File: src/rtl/logic_system_pkg.sv
// Shared constants and the AND-OR reference function for the logic_system cell.
package logic_system_pkg;

  localparam int unsigned SYNC_MAX = 3;

  localparam logic OUT_RST   = 1'b0;
  localparam logic OUT_N_RST = 1'b1;

  // Operand bundle in truth-table order {d,c,b,a}
  typedef struct packed {
    logic d;
    logic c;
    logic b;
    logic a;
  } lsys_in_t;

  function automatic logic lsys_f(input logic a, input logic b,
                                  input logic c, input logic d);
    return (a & b) | (c & d);
  endfunction

endpackage

File: src/rtl/logic_system_sync_bit.sv
// Single-bit input synchronizer: STAGES-deep async-reset flop chain, or a wire when STAGES is 0.
module sync_bit #(
  parameter int unsigned STAGES = 2
) (
  input  logic clk,
  input  logic rst_n,
  input  logic d,
  output logic q
);

  if (STAGES == 0) begin : g_wire
    logic unused_clk_rst;
    assign unused_clk_rst = &{1'b0, clk, rst_n};
    assign q = d;
  end else begin : g_chain
    logic [STAGES-1:0] sh;

    // Shift in at bit 0, oldest sample leaves from the top bit
    always_ff @(posedge clk or negedge rst_n) begin
      if (!rst_n) begin
        sh <= '0;
      end else begin
        sh <= (sh << 1) | STAGES'(d);
      end
    end

    assign q = sh[STAGES-1];
  end

endmodule

File: src/rtl/logic_system.sv
// Registered two-term AND-OR cell with complementary outputs and per-input synchronizers.
module logic_system
  import logic_system_pkg::*;
#(
  parameter int unsigned SYNC_STAGES = 2,
  parameter int unsigned REG_OUT     = 1
) (
  input  logic clk,
  input  logic rst_n,
  input  logic a,
  input  logic b,
  input  logic c,
  input  logic d,
  output logic out,
  output logic out_n
);

  if (SYNC_STAGES > SYNC_MAX || REG_OUT > 1) begin : g_bad_params
    $error("logic_system: SYNC_STAGES must be 0..3 and REG_OUT 0..1");
  end

  logic as, bs, cs, ds;
  logic f_c;

  sync_bit #(.STAGES(SYNC_STAGES)) u_sync_a (.clk(clk), .rst_n(rst_n), .d(a), .q(as));
  sync_bit #(.STAGES(SYNC_STAGES)) u_sync_b (.clk(clk), .rst_n(rst_n), .d(b), .q(bs));
  sync_bit #(.STAGES(SYNC_STAGES)) u_sync_c (.clk(clk), .rst_n(rst_n), .d(c), .q(cs));
  sync_bit #(.STAGES(SYNC_STAGES)) u_sync_d (.clk(clk), .rst_n(rst_n), .d(d), .q(ds));

  assign f_c = lsys_f(as, bs, cs, ds);

  // One source drives both outputs so they can never agree
  if (REG_OUT != 0) begin : g_reg
    logic out_q;

    always_ff @(posedge clk or negedge rst_n) begin
      if (!rst_n) begin
        out_q <= OUT_RST;
      end else begin
        out_q <= f_c;
      end
    end

    assign out   = out_q;
    assign out_n = ~out_q;
  end else begin : g_comb
    assign out   = f_c;
    assign out_n = ~f_c;
  end

endmodule

File: config.mk
export PLATFORM = ihp-sg13g2
export DESIGN_NAME = logic_system
export DESIGN_NICKNAME = d
export VERILOG_FILES = /design/src/rtl/logic_system_pkg.sv /design/src/rtl/logic_system_sync_bit.sv /design/src/rtl/logic_system.sv
export SDC_FILE = /design/constraint.sdc
export NUM_CORES = 1
export LEC_CHECK = 0
export BUFFER_PORTS_ARGS = -buffer_cell sg13g2_buf_2
export CORE_AREA = 25 25 88 91
export CTS_CLUSTER_SIZE = 5
export DETAILED_ROUTE_END_ITERATION = 8
export DIE_AREA = 0 0 113 116
export PLACE_DENSITY_LB_ADDON = 0.08
export SETUP_SLACK_MARGIN = 0.2
export SLEW_MARGIN = 20
export SYNTH_ARGS = -nofsm -noshare
export SYNTH_HDL_FRONTEND = slang
export SYNTH_SLANG_ARGS = --single-unit
File: constraint.sdc
create_clock -name clk -period 0.8 [get_ports clk]
set_input_delay 0.12 -clock clk [delete_from_list [all_inputs] [get_ports clk]]
set_output_delay 0.12 -clock clk [all_outputs]
set_load 0.005 [all_outputs]
; ---- After elaboration in Yosys (flattened, before gate mapping)
; Cells that the tools add are included.
; W data, S select, Z words.
[classes]
bitwise = 8
[ops]
columns = cell, count
row1 = $or A2 B1 Y2, 4
row2 = $and A1 B1 Y1, 2
row3 = $not A1 Y1, 1
row4 = $or A1 B1 Y1, 1
[word_totals]
regBits = 9
inputBits = 6
out_inout_bits = 2
word_cells = 13

; ---- Depth between registers and ports, before layout
; Gate-level depths: netlist (run 1).
[logic_depth]
ltp_word = 2
depth_mapped = 2
depth_no_buf = 2

; ---- By module
; A second synthesis (run 1) with hierarchy kept.
[unflattened]
cells_unflattened = 12
hier_area_um2 = 462.6
[by_module_without_submodules]
columns = mod, instances, cells_per_inst, area_each_um2, seq_area_each_um2
row1 = sync_bit, 4, 2, 98.0, 98.0
row2 = logic_system, 1, 4, 70.7, 49.0

; ---- Least setup slack after synthesis (run 1)
; OpenSTA, ideal clock, no wires.
[synth_timing]
kind = register -> register
startpoint = reg u_sync_b.g_chain.sh[1]
endpoint = reg g_reg.out_q (netlist: out)
setup_time_ns = 0.118
arrival_time_ns = 0.257
required_time_ns = 0.682
slack_ns = 0.426
stages_incl_launch_ff = 3
path_buffers = 0
synth_period_minus_slack_ns = 0.374
cell_sequence = dfrbpq_1 a22oi_1 inv_1
[synth_via]
elab_chain_len = 2
[synth_rtl]
columns = item, line
row1 = "start, declared", logic_system_sync_bit.sv:16  ; logic [STAGES-1:0] sh;
row2 = "start signal, assigned", logic_system_sync_bit.sv:23  ; sh <= (sh << 1) | STAGES'(d);
row3 = $and A1 B1 Y1, logic_system_pkg.sv:19  ; return (a & b) | (c & d);
row4 = $or A1 B1 Y1, logic_system_pkg.sv:19
row5 = named net f_c, logic_system.sv:23  ; logic f_c;
row6 = "end signal, assigned", logic_system.sv:38  ; out_q <= OUT_RST;
row7 = "end signal, assigned", logic_system.sv:40  ; out_q <= f_c;
row8 = "end, declared", logic_system.sv:34  ; logic out_q;
; The timed path passes the listed nets, and every way through them passes these cells.

; ---- Final worst setup path (run 1)
[layout_timing]
startpoint = reg g_reg.out_q (netlist: out)
endpoint = out out_n
[layout_via]
elab_chain_len = 1
[layout_rtl]
columns = item, line
row1 = $not A1 Y1, logic_system.sv:45  ; assign out_n = ~out_q;
row2 = "end, declared", logic_system.sv:15  ; output logic out_n
; No other way between the ends.

==> results of run 1 <==
==> power groups by stage <==
stage / registers (mW) / logic, mW / clock network [mW]
after floorplan: 0.625 / 0.00265 / 0
after detailed placement: 0.626 / 0.0224 / 0
final: 0.618 / 0.0215 / 0.169
after global placement: 0.626 / 0.0225 / 0
after CTS: 0.618 / 0.0225 / 0.179
after global routing: 0.618 / 0.0251 / 0.196
==> registers in the layout (all words and copies together), names as in the netlist <==
name,flops
u_sync_a.g_chain.sh,2
u_sync_b.g_chain.sh,2
out,1
u_sync_c.g_chain.sh,2
u_sync_d.g_chain.sh,2
==> placed cells by master (no fill, tap or decap) <==
| cell | Yosys | layout |
|---|---|---|
| a22oi_1 | 1 | 1 |
| buf_2 | 0 | 10 |
| buf_1 | 0 | 1 |
| inv_1 | 2 | 3 |
| dfrbpq_1 | 9 | 9 |
==> cell type report <==
cell class | count | area, sq um | share of cell area (%)
Clock inverter | 1 | 5.44 | 0.962
Clock buffer | 3 | 27.2 | 4.81
Sequential cell | 9 | 441 | 77.9
Timing Repair Buffer | 8 | 70.8 | 12.5
Multi-Input combinational cell | 1 | 10.9 | 1.92
Inverter | 2 | 10.9 | 1.92
==> timing repair <==
item,4_1_cts,5_1_grt
setup endpoints to repair,0,1
setup buffers,0,0
endpoints found under the hold margin,0,0
==> cell usage after synthesis (all sizes together) <==
cell type and count:
a22oi 1, inv 2, dfrbpq 9
==> metal layers <==
layer   up-vias  routed length (um)
Metal5        -                   0
Metal4        0                   0
Metal3        0                 384
Metal2       51                 238
Metal1       68                   -
==> critical path, stage by stage, from the launching register on <==
cell and delay (ps):
dfrbpq_1 190, inv_1 30, buf_2 70
==> logic make-up after synthesis <==
group	count (synthesis)	synth area share [%]
flops	9	95.3
buf+inv	2	2.35
compound gates	1	2.34
==> how the worst max path moves through the flow <==
stage	slack, ps	end	cells after the start
after CTS	220	out_n	2
after global routing	180	out_n	2
after detailed placement	290	u_sync_a.g_chain.sh[1]	2
final	240	out_n	2
after global placement	290	u_sync_a.g_chain.sh[0]	2
after floorplan	430	out	2
==> results.yml, run 1 <==
sta:
  hold_violations: 0
  skew_ps: 1.76
  fanout_violations: 0
  final_max_slew_viol_count: 0
  clock.fmax_mhz: 1780
  min_period_ps: 563
  setup_viol: 0
  slew_headroom_pct: 96.2
  tns_ps: 0
  hold_ws_ps: 48.1
  layout_worst_path_cycle_share_pct: 70.4
  rsz0062_at_grt: "true"
  worstMarginPinSlew_ps: 94.1
  layout_setup_ws_ps: 237
global_routing:
  grt_pass1_wl_um: 957
  grt_start_max_net_pins: 8
  metal3_usage_pct: 1.99
  grt_usage_pct: 0.845
  grt_pass1_vias: 158
  use_metal2_pct: 1.30
  gr-total-overflow: 0
  grt_use_metal4_pct: 0
  antenna_found_initial: 0
  grt_busiest_layer: "Metal3"
cts:
  cts.sinks: 9
  clk_latency_ps: 150
  ctsHoldBuffers: 0
  cts_tree: "built"
  clock_path_buffers: 2
  cts_resized: 0
  cts_buffers: 3
  path_clk_slew_ps: 50
  cts_root_buffer: "buf_2"
  htreeDepth: 1
route:
  first_pass_iters: 2
  drc: 0
  wl_um: 622
  vias: 119
  drt_iter0_markers: 1
  ant_nets: 0
  viasPerCell: 4.96
  wl_per_cell_um: 25.9
layout:
  fillers: 301
  syn2layout_area_growth_pct: 22.4
  drive_above_1_share_pct: 41.7
  fin_area_sq_um: 566
  finalNonFillerCells: 24
  antenna_cells: 0
  utilization_pct: 14.1
  final_net_count: 31
power_and_ir_drop:
  power_density_nw_per_um2: 1430
  power.switching_mw: 0.103
  combinationalPowerShare_pct: 2.7
  switching_share_pct: 12.8
  max-vdd-ir-drop_mv: 5.09
  power.share.sequential_pct: 76.5
  p_leak_nw: 216
  power.clock.fraction_pct: 20.9
  total_power_mw: 0.808
  p_int_mw: 0.705
critical_path:
  critPathLaunch: "out"
  rrSetupSlack_ps: 400
  required_ps: 680
  crit_type: "flop to output pin"
  r2r_end: "out"
  r2r_start: "u_sync_b.g_chain.sh[1]"
  critPathArrivalTime_ps: 440
  critPathCaptureType: "output pin"
  rr_worst_depth: 2
  worst-path-max-fanout: 2
  start_kind: "flop"
die:
  core_area_sq_um: 4010
  start_util_pct: 11.5
  die_width_um: 113
  io_pins: 8
  rows: 17
  tapCellCount: 0
  dieArea_sq_um: 13100
  die_y_um: 116
synth:
  yosysWarnings: 1
  synth_cell_types: 3
  synth_fp_nets: 18
  synth_seq_cells: 9
  synth_area_leaders: "dfrbpq_1 95%, inv_1 2.4%, a22oi_1 2.3%"
  yosysTopAreaCell: "dfrbpq_1"
  synthCells: 12
  syn-cell-area_sq_um: 463
  syn_avg_cell_area_sq_um: 38.6
  synth-seq-area-share_pct: 95.3
  yosys.area.top_type_share_pct: 95.3
placed_design:
  globalplace.congestion: 0.482
  dpl.cell_count: 20
  hpwl_um: 501
  io_buffers: 7
  place_area_sq_um: 533
  pre_cts_ws_ps: 286
min_path:
  hold_path_class: "input port to flop"
  hold_start: "a"
  worstHoldEndpoint: "u_sync_a.g_chain.sh[0]"
  hold_depth: 1
flow_run:
  max_cap_viol_count: 0
status:
  status: "finished clean"
Power figures use the tool's default switching activity.
==> inputs of run 2 (changes only) <==
--- a/config.mk
+++ b/config.mk
@@ -5,6 +5,7 @@
 export SDC_FILE = /design/constraint.sdc
 export NUM_CORES = 1
 export LEC_CHECK = 0
+export ABC_AREA = 1
 export BUFFER_PORTS_ARGS = -buffer_cell sg13g2_buf_2
 export CORE_AREA = 25 25 88 91
 export CTS_CLUSTER_SIZE = 5
==> run 2 against run 1 <==
Global-route usage is essentially flat. Clock skew grew 0.60 ps. Setup slack lost 4.5 ps. Critical path type unchanged. Highest routed layer unchanged.
==> results.yml, run 2 <==
status:
  status: "finished clean"
route:
  metal2Wirelength_um: 240
  drc: 0
  first_pass_iters: 1
  metal4_length_um: 0
  ant_nets: 0
  metal3_length_um: 392
  wl_um: 632
  drt_iter0_markers: 0
  wl_per_cell_um: 25.3
  viasPerCell: 4.72
  vias: 118
die:
  core_area_sq_um: 4010
  rows: 17
  tapCellCount: 0
  io_pins: 8
  die_width_um: 113
  die_y_um: 116
  start_util_pct: 11.9
  dieArea_sq_um: 13100
critical_path:
  worst-path-max-fanout: 2
  critPathCaptureType: "output pin"
  required_ps: 680
  rrSetupSlack_ps: 420
  start_kind: "flop"
  crit_type: "flop to output pin"
  critPathLaunch: "out"
  critPathArrivalTime_ps: 450
  r2r_start: "u_sync_d.g_chain.sh[1]"
  rr_worst_depth: 2
  r2r_end: "out"
synth:
  ys.flop_type: "dfrbpq_1"
  synth_cell_types: 3
  synth-simple-area-share_pct: 6.82
  synth_area_leaders: "dfrbpq_1 92%, nand2_2 6.8%, inv_1 1.1%"
  synth_compound_area_share_pct: 0
  syn-cell-area_sq_um: 479
  syn_avg_cell_area_sq_um: 36.8
  synth-seq-area-share_pct: 92.0
  muxShareOfSynthArea_pct: 0
  synth_seq_cells: 9
  yosys.area.top_type_share_pct: 92.0
  synth.most_common_cell: "dfrbpq_1"
  synth_top_cells_by_count: "9 x dfrbpq_1, 3 x nand2_2, 1 x inv_1"
  yosysWarnings: 1
  synthCells: 13
  yosysTopAreaCell: "dfrbpq_1"
  synth_xor_area_share_pct: 0
  synth_fp_nets: 19
  synth_comb_area_leader: "simple AND/OR/NAND/NOR gates"
global_routing:
  grt_start_max_net_pins: 8
  grt_pass1_wl_um: 950
  gr-total-overflow: 0
  grt_usage_pct: 0.838
  grt_pass1_vias: 141
  antenna_found_initial: 0
power_and_ir_drop:
  p_int_mw: 0.706
  power.switching_mw: 0.105
  power.share.sequential_pct: 76.3
  switching_share_pct: 13.0
  max-vdd-ir-drop_mv: 3.44
  p_leak_nw: 214
  combinationalPowerShare_pct: 3.0
  power_density_nw_per_um2: 1390
  power.clock.fraction_pct: 20.8
sta:
  layout_worst_path_cycle_share_pct: 70.9
  tns_ps: 0
  min_period_ps: 567
  fanout_violations: 0
  rsz0062_at_grt: "true"
  clock.fmax_mhz: 1760
  slew_headroom_pct: 96.3
  layout_setup_ws_ps: 233
  final_max_slew_viol_count: 0
  worstMarginPinSlew_ps: 93.4
  hold_violations: 0
  setup_viol: 0
  skew_ps: 2.35
min_path:
  hold_depth: 1
  hold_start: "c"
  hold_path_class: "input port to flop"
  worstHoldEndpoint: "u_sync_c.g_chain.sh[0]"
layout:
  antenna_cells: 0
  fillers: 302
  final_common_cell: "buf_2"
  syn2layout_area_growth_pct: 21.6
  final_cell_mix: "10 x buf_2, 9 x dfrbpq_1, 3 x nand2_2"
  drive_above_1_share_pct: 52.0
  utilization_pct: 14.5
  final_net_count: 32
cts:
  cts.sinks: 9
  path_clk_slew_ps: 50
  cts_root_buffer: "buf_2"
  post-cts-setup-buffer-count: 0
  htreeDepth: 1
  cts_buffers: 3
  cts_tree: "built"
  clock_path_buffers: 2
  clk_latency_ps: 150
placed_design:
  pre_cts_ws_ps: 283
  io_buffers: 7
  globalplace.congestion: 0.486
flow_run:
  max_cap_viol_count: 0
run 2: area by class of cell:
cell class | count | area [sq um] | area share [%]
flip-flops and latches | 9 | 441 | 75.7
multi-input cells | 3 | 32.7 | 5.61
clock inverters | 1 | 5.44 | 0.935
repair buffers | 8 | 70.8 | 12.1
clock buffers | 3 | 27.2 | 4.67
inverters | 1 | 5.44 | 0.935
run 2: cell families (layout without fill, tap and decap cells):
| group | after synthesis | in the layout |
|---|---|---|
| buffers and inverters | 1 | 13 |
| flip-flops | 9 | 9 |
| AND/OR/NAND/NOR | 3 | 3 |
run 2: critical path: stages (launching register included):
cell,delay [ps]
dfrbpq_1,190
inv_1,30
buf_2,70
run 2: worst max-delay path by stage:
| stage | end | cells past startpoint |
|---|---|---|
| 2_1_floorplan | out | 2 |
| 3_3_place_gp | out | 2 |
| 3_5_place_dp | out | 2 |
| 4_1_cts | out_n | 2 |
| 5_1_grt | out_n | 2 |
| 6_report | out_n | 2 |
run 2: layer usage:
metal	share of wire [%]	track usage [%]
Metal5	0	0
Metal4	0	0
Metal3	62	1.85
Metal2	38	1.44
run 2: stage by stage:
stage          instance area (sq um)  power (mW)  hold slack (ps)  std cells
3_3_place_gp                     550       0.651              184         21
5_1_grt                          582       0.844             28.5         25
3_5_place_dp                     550       0.651              184         21
6_report                         582       0.811             47.3         25
4_1_cts                          582       0.824             38.9         25
2_1_floorplan                    479       0.631              152         13
run 2: power groups by stage:
stage | sequential, mW | clock [mW] | combinational [mW]
5_1_grt | 0.619 | 0.198 | 0.0267
6_report | 0.619 | 0.168 | 0.0239
4_1_cts | 0.618 | 0.180 | 0.0247
3_5_place_dp | 0.627 | 0 | 0.0245
2_1_floorplan | 0.626 | 0 | 0.00429
3_3_place_gp | 0.626 | 0 | 0.0242
run 2: repair_timing:
action                                 CTS  global route
endpoints found under the hold margin    0             0
hold buffers                             0             0
setup endpoints to repair                0             1
resized for setup                        0             0
